===== src/rtl/ram_port_arbiter.sv =====
// Round-robin sequencer that shares the single RAM port between NREQ cache-side requesters.
// Locked owners keep the port across back-to-back accesses; stalled accesses abort after TIMEOUT cycles.
module ram_port_arbiter #(
    parameter int NREQ    = 4,
    parameter int ADDR_W  = 32,
    parameter int DATA_W  = 32,
    parameter int TIMEOUT = 64
) (
    input  logic                     CLK,
    input  logic                     RST,
    input  logic [NREQ-1:0]          req_ren,
    input  logic [NREQ-1:0]          req_wen,
    input  logic [NREQ-1:0]          req_lock,
    input  logic [NREQ*ADDR_W-1:0]   req_addr,
    input  logic [NREQ*DATA_W-1:0]   req_store,
    output logic [NREQ-1:0]          req_wait,
    output logic [DATA_W-1:0]        req_load,
    output logic [NREQ-1:0]          req_err,
    output logic [NREQ-1:0]          grant,
    output logic                     ram_ren,
    output logic                     ram_wen,
    output logic [ADDR_W-1:0]        ram_addr,
    output logic [DATA_W-1:0]        ram_store,
    input  logic [DATA_W-1:0]        ram_load,
    input  logic [1:0]               ram_state
);

    localparam int OW = (NREQ > 1) ? $clog2(NREQ) : 1;
    localparam int TW = $clog2(TIMEOUT) + 1;

    typedef enum logic {IDLE, XFER} state_t;
    typedef enum logic [1:0] {RAM_FREE, RAM_BUSY, RAM_ACCESS, RAM_ERROR} ram_state_t;

    state_t            state;
    logic [OW-1:0]     owner;
    logic [OW-1:0]     rr_ptr;
    logic [TW-1:0]     tcount;

    logic [NREQ-1:0]   active;
    logic [ADDR_W-1:0] addr_arr  [NREQ];
    logic [DATA_W-1:0] store_arr [NREQ];
    logic              pick_valid;
    logic [OW-1:0]     pick_idx;
    logic [OW-1:0]     next_ptr;
    logic              owner_active;
    logic              is_access;
    logic              is_error;
    logic              timed_out;
    logic              complete;
    logic              abort_x;

    assign active = req_ren | req_wen;

    always_comb begin
        for (int unsigned i = 0; i < NREQ; i++) begin
            addr_arr[i]  = req_addr[i*ADDR_W +: ADDR_W];
            store_arr[i] = req_store[i*DATA_W +: DATA_W];
        end
    end

    // First active requester at or after rr_ptr, wrapping modulo NREQ.
    always_comb begin
        logic [OW-1:0] cand;
        int unsigned   idx;
        pick_valid = 1'b0;
        pick_idx   = '0;
        cand       = '0;
        idx        = 0;
        for (int unsigned k = 0; k < NREQ; k++) begin
            idx  = (32'(rr_ptr) + k) % NREQ;
            cand = OW'(idx);
            if (!pick_valid && active[cand]) begin
                pick_valid = 1'b1;
                pick_idx   = cand;
            end
        end
    end

    assign next_ptr     = (owner == OW'(NREQ - 1)) ? '0 : owner + 1'b1;
    assign owner_active = active[owner];
    assign is_access    = (ram_state == RAM_ACCESS);
    assign is_error     = (ram_state == RAM_ERROR);
    assign timed_out    = (tcount == TW'(TIMEOUT - 1));
    assign complete     = (state == XFER) && owner_active && is_access;
    assign abort_x      = (state == XFER) && owner_active && !is_access && (is_error || timed_out);

    always_comb begin
        grant     = '0;
        req_wait  = '1;
        req_err   = '0;
        ram_ren   = 1'b0;
        ram_wen   = 1'b0;
        ram_addr  = '0;
        ram_store = '0;
        req_load  = '0;
        if (state == XFER) begin
            grant[owner] = 1'b1;
            ram_wen      = req_wen[owner];
            ram_ren      = req_ren[owner] & ~req_wen[owner];
            ram_addr     = addr_arr[owner];
            ram_store    = store_arr[owner];
            if (is_access) req_load = ram_load;
            if (complete)  req_wait[owner] = 1'b0;
            if (abort_x)   req_err[owner]  = 1'b1;
        end
    end

    always_ff @(posedge CLK) begin
        if (RST) begin
            state  <= IDLE;
            owner  <= '0;
            rr_ptr <= '0;
            tcount <= '0;
        end else begin
            case (state)
                IDLE: begin
                    if (pick_valid) begin
                        owner  <= pick_idx;
                        tcount <= '0;
                        state  <= XFER;
                    end
                end
                XFER: begin
                    // A withdrawn request ends the transfer silently and keeps its place in the rotation.
                    if (!owner_active) begin
                        state <= IDLE;
                    end else if (is_access) begin
                        rr_ptr <= next_ptr;
                        tcount <= '0;
                        state  <= req_lock[owner] ? XFER : IDLE;
                    end else if (abort_x) begin
                        rr_ptr <= next_ptr;
                        state  <= IDLE;
                    end else begin
                        tcount <= tcount + 1'b1;
                    end
                end
                default: state <= IDLE;
            endcase
        end
    end

endmodule

===== config.mk =====
export PLATFORM = asap7
export DESIGN_NAME = ram_port_arbiter
export DESIGN_NICKNAME = d
export VERILOG_FILES = /design/src/rtl/ram_port_arbiter.sv
export SDC_FILE = /design/constraint.sdc
export NUM_CORES = 1
export LEC_CHECK = 0
export BUFFER_PORTS_ARGS = -buffer_cell BUFx3_ASAP7_75t_R
export CAP_MARGIN = 25
export CORE_MARGIN = 1.2
export CORE_UTILIZATION = 35
export CORNER = BC
export DETAILED_ROUTE_END_ITERATION = 12
export GPL_TIMING_DRIVEN = 0
export PLACE_DENSITY = 0.74
export REMOVE_ABC_BUFFERS = 1
export SLEW_MARGIN = 25
export SYNTH_ARGS = -nofsm -noshare
export SYNTH_HDL_FRONTEND = slang
export SYNTH_SLANG_ARGS = --single-unit

===== constraint.sdc =====
# times in ps, capacitances in fF
create_clock -name CLK -period 250 [get_ports CLK]
set_input_delay 12.5 -clock CLK [delete_from_list [all_inputs] [get_ports CLK]]
set_output_delay 12.5 -clock CLK [all_outputs]
set_load 0.5 [all_outputs]

==> results by group, run 1 <==
Status
  – Status: complete, but fails checks
  – Failing checks: negative setup slack

Setup path
  – WS Path Type: reg -> out
  – Crit path to: req_err[2]
  – CP required: 238 ps
  – Reg-to-reg startpoint: owner[0]
  – Max FO, Critical Path: 6
  – FF-to-FF path depth: 10
  – Critical path arrival: 247 ps
  – Endpoint class of the critical path: output pin
  – R2R Path End: tcount[5]
  – Crit. Startpoint: owner[0]
  – Startpoint Class: register
  – R2R Setup Slk: 7 ps

Logic synthesis
  – Yosys reg bits: 12
  – Sequential area share after synthesis: 6.03%
  – Ys Warns: 1
  – Cell with the most instances after synthesis: AND2x2
  – Yosys top cell area share: 21.1%
  – Main flop type after synthesis: DFFHQNx1
  – Post-synth ARST share: 0%
  – Synthesized cell area: 58.0 sq um
  – Avg Synthesized Cell Area: 0.0936 sq um
  – Ranking of synthesized cells by area: AND2x2, AO21x1, OA211x2
  – Leading area contributor after synthesis: AND2x2
  – Mapped Cells: 620
  – Yosys cell types: 22
  – Post-synth top cells: AND2x2, AO21x1, OR2x2

Final layout
  – Share of cells above drive strength 1: 75.1%
  – Number of diodes: 0
  – Non-Filler Instances: 1139
  – Synthesis-to-finish area growth: 81.6%
  – Layout net count: 1350

Floorplan
  – Core area: 162 sq um
  – Initial Utilization: 35.7%
  – Die span in x: 15.3 um
  – DIE AREA: 233 sq um
  – IO Count: 414
  – # rows: 47
  – DIE HEIGHT: 15.3 um

Placed design
  – Buffers added on ports: 413
  – Detailed Place HPWL: 2070 um
  – Global placer's final weighted congestion: 0.574
  – Setup WS pre-CTS: -73.9 ps
  – Dpl cells: 1075

Timing
  – Setup Viol. Count Final: 7
  – Layout Skew: 1.36 ps
  – Final WS setup: -9.39 ps
  – Slew Viols, Final: 0
  – Endpoints failing hold: 0
  – FMAX: 3860 MHz
  – Tcrit/Tclk final: 104%
  – Least-Margin Pin Slew: 105 ps
  – Slew margin rel.: 67.2%
  – Minimum clock period: 259 ps
  – RSZ-0062 raised after global routing: true

Power and ir drop
  – Leak Pwr: 89.3 nW
  – Total power: 0.997 mW
  – Worst VDD drop: 2.92 mV
  – Pwr per Cell Area: 9460 nW/um^2

Routing
  – Routed wire per std cell: 2.49 um
  – 1st-pass router iterations: 4
  – Routed WL: 2830 um
  – Number of nets with antenna violations after routing: 0
  – Avg Vias per Cell: 6.80
  – DRC Markers: 0
  – DR vias: 7741
  – Initial DRC count: 84

GRT
  – Vias in the first global route: 7286
  – Grt total ovfl: 0
  – GRT Total Usage: 13.2%
  – First-pass GRT wire length: 3890 um
  – Largest net degree at the start of global routing: 48

CTS
  – TritonCTS clock tree: built
  – CTS Buffer Depth: 2
  – Sinks on Clock Net: 12
  – H-tree depth: 1
  – Clock-pin slew on the worst setup and hold paths: 13 ps
  – CTS buffer count: 3
  – Worst-Skew Late Latency: 37 ps
  – Root Driver: BUFx4

Hold path
  – Hold Crit Class: in -> reg

Job
  – Max-Cap Viols: 0
[state kept, by name (all words and copies together) (netlist names)]
name    cells
owner       2
rr_ptr      2
state       1
tcount      7
[cell type report]
cell class / count / area [sq um]
clock buffers: 4 / 0.423
fillers: 961 / 57.0
inverters: 15 / 1.27
multi-input cells: 532 / 50.2
flip-flops and latches: 12 / 3.56
well taps: 94 / 2.74
repair buffers: 479 / 46.8
repair inverters: 3 / 0.350
[critical path, stage by stage, from the launching register on]
cell	delay (ps)
DFFHQNx2	51
BUFx6f	20
AND2x4	15
AO22x1	18
OR4x2	38
BUFx3	18
OR3x1	25
NOR2x1	9
BUFx3	13
[per-layer routing]
metal | wire length (um) | share of wire (%) | up-vias | track usage (%)
M1 | - | - | 3009 | -
M2 | 832 | 29 | 3754 | 24.2
M3 | 1100 | 39 | 752 | 22.4
M4 | 571 | 20 | 226 | 10.8
M5 | 325 | 11 | 0 | 8.57
M6 | 0 | 0 | 0 | 0
M7 | 0 | 0 | - | 0
[cell usage in the layout, fill, tap and decap left out, drive strengths merged]
| master | count |
|---|---|
| AO22 | 1 |
| OA211 | 69 |
| AOI22 | 1 |
| OR3 | 13 |
| OAI21 | 3 |
| OA21 | 10 |
| OR4 | 4 |
| AND3 | 41 |
| AOI21 | 8 |
| AO21 | 137 |
| AND2 | 141 |
| CKINVDC | 1 |
| NOR2 | 14 |
| AND4 | 4 |
| INV | 17 |
| OR5 | 2 |
| BUF | 483 |
| OR2 | 72 |
| NAND2 | 12 |
| DFFHQN | 12 |
[where the power goes]
part | total, mW | switching (mW) | internal (mW)
clock | 0.0662 | 0.0280 | 0.0383
sequential | 0.0843 | 0.00541 | 0.0789
combinational | 0.846 | 0.297 | 0.550
total | 0.997 | 0.330 | 0.667
[cells by family after synthesis]
group / synth area share [%]
AOI/OAI and AO/OA: 39.0
and+or+nand+nor: 46.1
DFF: 6.03
buffers and inverters: 8.92
[metrics by stage]
| stage | TNS, ps | instance area, sq um | hold slack, ps | utilization [%] |
|---|---|---|---|---|
| final | -30.6 | 105 | 5.56 | 64.9 |
| after global routing | -165 | 105 | 5.53 | 64.9 |
| after CTS | -106 | 100 | 5.37 | 61.8 |
| after detailed placement | -2555 | 95.4 | 21.4 | 58.7 |
| after global placement | -72297 | 92.4 | 21.5 | 56.9 |
| after floorplan | -46000 | 53.5 | 7.23 | - |
[how the worst min path moves through the flow]
stage	from	to	slack (ps)	cells past startpoint
3_3_place_gp	RST	tcount[3]	22	2
3_5_place_dp	RST	tcount[3]	21	2
2_1_floorplan	RST	tcount[3]	7	1
6_report	RST	tcount[3]	6	4
5_1_grt	RST	owner[0]	6	4
4_1_cts	RST	owner[0]	5	4
[repair_timing]
| item | 4_1_cts | 5_1_grt |
|---|---|---|
| resized for setup | 33 | 41 |
| hold endpoints to repair | 2 | 0 |
| pin swaps | 10 | 48 |
| hold buffers | 2 | 0 |
| endpoints found under the setup margin | 86 | 67 |
| setup buffers | 20 | 21 |
| cloned | 8 | 12 |
(Power assumes the default switching activity.)
==> run 2, diff against run 1 <==
--- a/config.mk
+++ b/config.mk
@@ -5,6 +5,7 @@
 export SDC_FILE = /design/constraint.sdc
 export NUM_CORES = 1
 export LEC_CHECK = 0
+export ABC_AREA = 1
 export BUFFER_PORTS_ARGS = -buffer_cell BUFx3_ASAP7_75t_R
 export CAP_MARGIN = 25
 export CORE_MARGIN = 1.2
@@ -12,7 +13,7 @@
 export CORNER = BC
 export DETAILED_ROUTE_END_ITERATION = 12
 export GPL_TIMING_DRIVEN = 0
-export PLACE_DENSITY = 0.74
+export PLACE_DENSITY = 0.78
 export REMOVE_ABC_BUFFERS = 1
 export SLEW_MARGIN = 25
 export SYNTH_ARGS = -nofsm -noshare
==> run 2 against run 1 <==
- critical path depth is 2 lower
- critical path type unchanged
- synthesized cell count decreased by 26%
- via count shrank 9.4%
- largest power group unchanged
- first-iteration DRC count increased by 48%
- area after synthesis fell by 13%
- sequential share of layout area up 0.57 points
- flip-flop and latch count is the same
- sequential power grew 17%
- the run now ends clean
- non-clock buffer count decreased by 39
- register-to-register slack better by 11 ps
==> results by group, run 2 <==
Status
  – Status: completed (was complete, but fails checks)

Logic synthesis
  – Avg Synthesized Cell Area: 0.110 sq um (was 0.0936 sq um)
  – Leading area contributor after synthesis: AO22x1 (was AND2x2)
  – Main flop type after synthesis: DFFHQNx1 (unchanged)
  – Post-synth ARST share: 0% (unchanged)
  – Largest family of logic cells by synthesized area: compound AO/OA/AOI/OAI gates (was simple AND/OR/NAND/NOR gates)
  – Synthesized cell area: 50.5 sq um (was 58.0 sq um)
  – Mapped Cells: 457 (was 620)
  – Simple-gate area share of the yosys netlist: 24.7% (was 46.1%)
  – Ys Warns: 1 (unchanged)
  – Yosys top cell area share: 33.8% (was 21.1%)
  – Adder-cell share of the synthesized area: 0% (unchanged)
  – Sequential area share after synthesis: 6.93% (was 6.03%)
  – Compound-cell area share of the yosys netlist: 57.9% (was 39.0%)
  – Ranking of synthesized cells by area: AO22x1, OA21x2, AND3x1 (was AND2x2, AO21x1, OA211x2)
  – Yosys reg bits: 12 (unchanged)
  – Cell with the most instances after synthesis: AO22x1 (was AND2x2)
  – Post-synthesis xor/xnor area fraction: 0.635% (was 0%)
  – Post-synth top cells: AO22x1, OA21x2, AND3x1 (was AND2x2, AO21x1, OR2x2)
  – Yosys cell types: 28 (was 22)

Timing
  – Minimum clock period: 247 ps (was 259 ps)
  – RSZ-0062 raised after global routing: true (unchanged)
  – Slew margin rel.: 46.6% (was 67.2%)
  – Setup tns final: 0 ps (was -30.6 ps)
  – FMAX: 4050 MHz (was 3860 MHz)
  – Least-Margin Pin Slew: 171 ps (was 105 ps)
  – Tcrit/Tclk final: 98.7% (was 104%)
  – Layout Skew: 1.10 ps (was 1.36 ps)
  – Slew Viols, Final: 0 (unchanged)
  – Setup Viol. Count Final: 0 (was 7)
  – Endpoints failing hold: 0 (unchanged)

Routing
  – DRC Markers: 0 (unchanged)
  – Initial DRC count: 124 (was 84)
  – DR vias: 7016 (was 7741)
  – Avg Vias per Cell: 7.41 (was 6.80)
  – Routed WL: 2810 um (was 2830 um)
  – 1st-pass router iterations: 3 (was 4)
  – Routed wire per std cell: 2.96 um (was 2.49 um)
  – Number of nets with antenna violations after routing: 0 (unchanged)

CTS
  – Sinks on Clock Net: 12 (unchanged)
  – CTS buffer count: 3 (unchanged)
  – Clock-pin slew on the worst setup and hold paths: 13 ps (about the same)
  – CTS Buffer Depth: 2 (unchanged)
  – Root Driver: BUFx4 (unchanged)
  – H-tree depth: 1 (unchanged)
  – TritonCTS clock tree: built (unchanged)
  – Worst-Skew Late Latency: 37 ps (about the same)

Setup path
  – Endpoint class of the critical path: output pin (unchanged)
  – Max FO, Critical Path: 35 (was 6)
  – Critical path arrival: 234 ps (was 247 ps)
  – Startpoint Class: register (unchanged)
  – WS Path Type: reg -> out (unchanged)
  – CP required: 238 ps (about the same)

Power and ir drop
  – Switching pwr: 0.349 mW (was 0.330 mW)
  – Pwr per Cell Area: 9880 nW/um^2 (was 9460 nW/um^2)
  – Total power: 0.890 mW (was 0.997 mW)
  – Clock power frac: 7.3% (was 6.6%)
  – Logic pwr share: 81.6% (was 84.9%)
  – Leak Pwr: 59.9 nW (was 89.3 nW)
  – Flop pwr share: 11.1% (was 8.5%)
  – Sw frac: 39.2% (was 33.1%)
  – Worst VDD drop: 3.09 mV (was 2.92 mV)
  – Internal cell power: 0.541 mW (was 0.667 mW)

Final layout
  – Biggest regs: tcount (7), owner (2), rr_ptr (2) (unchanged)
  – Most frequent cells in the layout: BUFx3, AO22x1, OA21x2 (was BUFx3, AO21x1, AND2x2)
  – Seq. cell area: 3.56 sq um (unchanged)
  – Non-Filler Instances: 947 (was 1139)
  – Multi-input gate area: 43.3 sq um (was 50.2 sq um)
  – Number of diodes: 0 (unchanged)
  – Leading cell type in the layout, fill and taps excluded: BUFx3 (unchanged)
  – Synthesis-to-finish area growth: 78.5% (was 81.6%)
  – Biggest register: tcount (unchanged)
  – Layout net count: 1166 (was 1350)
  – Share of cells above drive strength 1: 64.0% (was 75.1%)
  – Number of flip-flops in the largest register: 7 (unchanged)
  – Fillcell total: 751 (was 961)

Floorplan
  – Die span in x: 14.4 um (was 15.3 um)
  – # rows: 43 (was 47)
  – DIE HEIGHT: 14.4 um (was 15.3 um)
  – Initial Utilization: 36.4% (was 35.7%)
  – DIE AREA: 208 sq um (was 233 sq um)
  – Core area: 139 sq um (was 162 sq um)
  – IO Count: 414 (unchanged)

Job
  – Max-Cap Viols: 0 (unchanged)

Placed design
  – Dpl cells: 910 (was 1075)
  – Buffers added on ports: 413 (unchanged)
  – Detailed Place HPWL: 2200 um (was 2070 um)
  – Global placer's final weighted congestion: 0.619 (was 0.574)

GRT
  – Vias in the first global route: 6510 (was 7286)
  – GRT Total Usage: 15.2% (was 13.2%)
  – First-pass GRT wire length: 3960 um (was 3890 um)
  – Grt total ovfl: 0 (unchanged)
  – Largest net degree at the start of global routing: 49 (was 48)

Hold path
  – Hold Crit Class: in -> reg (unchanged)
[run 2: layout make-up]
class / instances / area share, %
multi-input cells: 381 / 48.1
clock buffers: 4 / 0.469
flip-flops and latches: 12 / 3.95
repair buffers: 440 / 43.3
well taps: 86 / 2.78
inverters: 24 / 1.38
[run 2: path summary, 6_finish.rpt]
path             start      endpoint  slack, ps  depth (start not counted)
max reg2reg  rr_ptr[0]     tcount[3]         18                          9
max           owner[0]  ram_store[3]          3                          6
min                RST     rr_ptr[0]          9                          4
min reg2reg  tcount[3]     tcount[3]         55                          2
[run 2: timing repair]
item	CTS	global route
pin swaps	4	0
endpoints found under the hold margin	5	0
setup endpoints to repair	85	71
resized for setup	12	2
cloned	7	1
setup buffers	10	13
hold buffers	2	0
[run 2: cells by family after synthesis]
group                     Yosys count
AOI/OAI and AO/OA                 241
buffers and inverters              72
xor gates and xnor gates            2
DFF                                12
and+or+nand+nor                   130
[run 2: metrics by stage]
stage,setup slack [ps],hold slack (ps),util (%),area (sq um)
after global routing,-4.37,8.94,65.0,90.1
after CTS,-0.233,8.03,64.0,88.7
after global placement,-199,26.2,61.6,85.3
final,3.18,9.38,65.0,90.1
after detailed placement,-55.3,26.2,62.1,86.1
after floorplan,-133,7.23,-,46.7
[run 2: power groups by stage]
stage / logic (mW) / registers [mW] / clock network (mW)
after floorplan: 0.387 / 0.101 / 0
after global placement: 0.691 / 0.102 / 0
after detailed placement: 0.666 / 0.103 / 0
after CTS: 0.702 / 0.0998 / 0.0650
after global routing: 0.751 / 0.0991 / 0.0682
final: 0.726 / 0.0984 / 0.0651
[run 2: critical path, cell delays in order (launching register included)]
cell	delay [ps]
DFFHQNx2	48
BUFx3	18
INVx2	16
NOR2x2	41
AO22x1	37
OA21x2	19
BUFx3	12
[run 2: routing by layer]
| metal | up-vias | track usage, % | wire [um] |
|---|---|---|---|
| M5 | 2 | 8.52 | 292 |
| M7 | - | 0 | 0 |
| M3 | 816 | 26.9 | 1140 |
| M6 | 0 | 0 | 0 |
| M1 | 2542 | - | - |
| M2 | 3403 | 28.4 | 810 |
| M4 | 253 | 11.9 | 568 |
==> run 3, diff against run 2 <==
--- a/config.mk
+++ b/config.mk
@@ -13,6 +13,7 @@
 export CORNER = BC
 export DETAILED_ROUTE_END_ITERATION = 12
 export GPL_TIMING_DRIVEN = 0
+export HOLD_SLACK_MARGIN = 15.0
 export PLACE_DENSITY = 0.78
 export REMOVE_ABC_BUFFERS = 1
 export SLEW_MARGIN = 25
==> run 3 against run 2 <==
- die area stayed put
- flip-flop and latch count stayed put
- global-route usage hardly changed
- utilization is 0.17 points higher
- largest power group unchanged
- critical path type unchanged
- clock-buffer cell count stayed put
==> results by group, run 3 (synthesis gave the netlist of run 2 again) <==
Status
  – Status: completed (unchanged)

Power and ir drop
  – Sw frac: 39.3% (was 39.2%)
  – Pwr per Cell Area: 9860 nW/um^2 (was 9880 nW/um^2)
  – Switching pwr: 0.350 mW (was 0.349 mW)
  – Flop pwr share: 11.1% (about the same)
  – Worst VDD drop: 3.14 mV (was 3.09 mV)
  – Internal cell power: 0.541 mW (about the same)
  – Clock power frac: 7.3% (about the same)
  – Leak Pwr: 60.1 nW (was 59.9 nW)
  – Logic pwr share: 81.6% (about the same)

Final layout
  – Share of cells above drive strength 1: 64.2% (was 64.0%)
  – Biggest regs: tcount (7), owner (2), rr_ptr (2) (unchanged)
  – Multi-input gate area: 43.3 sq um (unchanged)
  – Synthesis-to-finish area growth: 78.9% (was 78.5%)
  – Most frequent cells in the layout: BUFx3, AO22x1, OA21x2 (unchanged)
  – Final core occ: 65.2% (was 65.0%)
  – Seq. cell area: 3.56 sq um (unchanged)
  – Leading cell type in the layout, fill and taps excluded: BUFx3 (unchanged)
  – Number of diodes: 0 (unchanged)
  – Post-route design area: 90.3 sq um (was 90.1 sq um)
  – Number of flip-flops in the largest register: 7 (unchanged)
  – Layout net count: 1170 (was 1166)
  – Non-Filler Instances: 951 (was 947)
  – Biggest register: tcount (unchanged)
  – Fillcell total: 756 (was 751)

Floorplan
  – Die span in x: 14.4 um (unchanged)
  – # rows: 43 (unchanged)
  – DIE HEIGHT: 14.4 um (unchanged)
  – IO Count: 414 (unchanged)
  – Core area: 139 sq um (unchanged)
  – DIE AREA: 208 sq um (unchanged)
  – Initial Utilization: 36.4% (unchanged)

GRT
  – Vias in the first global route: 6538 (was 6510)
  – GRT Total Usage: 15.3% (was 15.2%)
  – Largest net degree at the start of global routing: 49 (unchanged)
  – First-pass GRT wire length: 3960 um (about the same)
  – Grt total ovfl: 0 (unchanged)

Setup path
  – CP required: 238 ps (about the same)
  – FF-to-FF path depth: 10 (was 9)
  – Reg-to-reg startpoint: rr_ptr[0] (unchanged)
  – R2R Setup Slk: 15 ps (was 18 ps)
  – Max FO, Critical Path: 35 (unchanged)
  – WS Path Type: reg -> out (unchanged)
  – Endpoint class of the critical path: output pin (unchanged)
  – Critical path arrival: 234 ps (about the same)
  – Startpoint Class: register (unchanged)
  – R2R Path End: tcount[3] (unchanged)

Timing
  – Slew Viols, Final: 0 (unchanged)
  – Final WS setup: 3.37 ps (was 3.18 ps)
  – Tcrit/Tclk final: 98.7% (about the same)
  – Layout Skew: 1.18 ps (was 1.10 ps)
  – Slew margin rel.: 46.8% (was 46.6%)
  – Least-Margin Pin Slew: 170 ps (was 171 ps)
  – FMAX: 4050 MHz (about the same)
  – Endpoints failing hold: 0 (unchanged)
  – Setup Viol. Count Final: 0 (unchanged)
  – RSZ-0062 raised after global routing: true (unchanged)
  – Minimum clock period: 247 ps (about the same)

Hold path
  – Sink of the worst hold path: state (was rr_ptr[0])
  – Hold Crit Class: in -> reg (unchanged)
  – Hold-critical path depth: 5 (was 4)
  – HP Start: req_lock[1] (was RST)

Routing
  – Number of nets with antenna violations after routing: 0 (unchanged)
  – 1st-pass router iterations: 4 (was 3)
  – Routed wire per std cell: 2.96 um (about the same)
  – Initial DRC count: 137 (was 124)
  – DR vias: 7060 (was 7016)
  – Avg Vias per Cell: 7.42 (was 7.41)
  – Routed WL: 2810 um (about the same)
  – DRC Markers: 0 (unchanged)

CTS
  – Sinks on Clock Net: 12 (unchanged)
  – H-tree depth: 1 (unchanged)
  – Root Driver: BUFx4 (unchanged)
  – TritonCTS clock tree: built (unchanged)
  – Clock-pin slew on the worst setup and hold paths: 13 ps (about the same)
  – Worst-Skew Late Latency: 37 ps (about the same)
  – CTS Buffer Depth: 2 (unchanged)
  – CTS buffer count: 3 (unchanged)

Placed design
  – Buffers added on ports: 413 (unchanged)
  – Dpl cells: 910 (unchanged)
  – Detailed Place HPWL: 2200 um (unchanged)
  – Global placer's final weighted congestion: 0.619 (unchanged)
  – Area after DPL: 86.1 sq um (unchanged)
  – Setup WS pre-CTS: -55.3 ps (unchanged)

Job
  – Max-Cap Viols: 0 (unchanged)
[run 3: metrics by stage]
step / total power [mW] / TNS [ps] / hold WS [ps]
3_5_place_dp: 0.770 / -622 / 26.2
3_3_place_gp: 0.794 / -13491 / 26.2
2_1_floorplan: 0.488 / -5205 / 7.23
5_1_grt: 0.919 / -12.6 / 20.7
6_report: 0.890 / 0 / 20.2
4_1_cts: 0.868 / -0.231 / 20.1
[run 3: how the worst max path moves through the flow]
stage | start | endpoint | slack (ps)
after floorplan | state | tcount[0] | -133
after global placement | state | tcount[0] | -199
after detailed placement | owner[0] | tcount[1] | -55
after CTS | owner[1] | req_wait[1] | -0.2
after global routing | owner[0] | ram_store[1] | -4
final | owner[0] | ram_store[1] | 3
[run 3: per-layer routing]
metal	track usage (%)	wire length (um)
M2	28.6	806
M3	27.1	1140
M4	11.6	572
M5	8.46	289
M6	0	1
M7	0	0
[run 3: timing repair]
| action | CTS | global route |
|---|---|---|
| pin swaps | 4 | 0 |
| setup buffers | 10 | 13 |
| gates cloned | 7 | 1 |
| resized for setup | 12 | 2 |
| hold endpoints to repair | 12 | 0 |
| endpoints found under the setup margin | 85 | 72 |
| hold buffers | 6 | 0 |
[run 3: power groups by stage]
stage | sequential, mW | clock, mW | combinational, mW
floorplan | 0.101 | 0 | 0.387
global placement | 0.102 | 0 | 0.691
detailed placement | 0.103 | 0 | 0.666
CTS | 0.0998 | 0.0650 | 0.703
global route | 0.0991 | 0.0683 | 0.751
finish | 0.0984 | 0.0650 | 0.727
[run 3: final cells by class]
| type | count | share of cell area [%] |
|---|---|---|
| inverter | 24 | 1.37 |
| clock buffer | 4 | 0.468 |
| timing repair buffer | 444 | 43.5 |
| multi-input combinational | 381 | 47.9 |
| tap | 86 | 2.78 |
| sequential | 12 | 3.94 |
[run 3: critical path, cell delays in order (launching register included)]
cell	delay, ps
DFFHQNx2	48
BUFx3	18
INVx2	16
NOR2x2	41
AO22x1	36
OA21x2	18
BUFx3	13
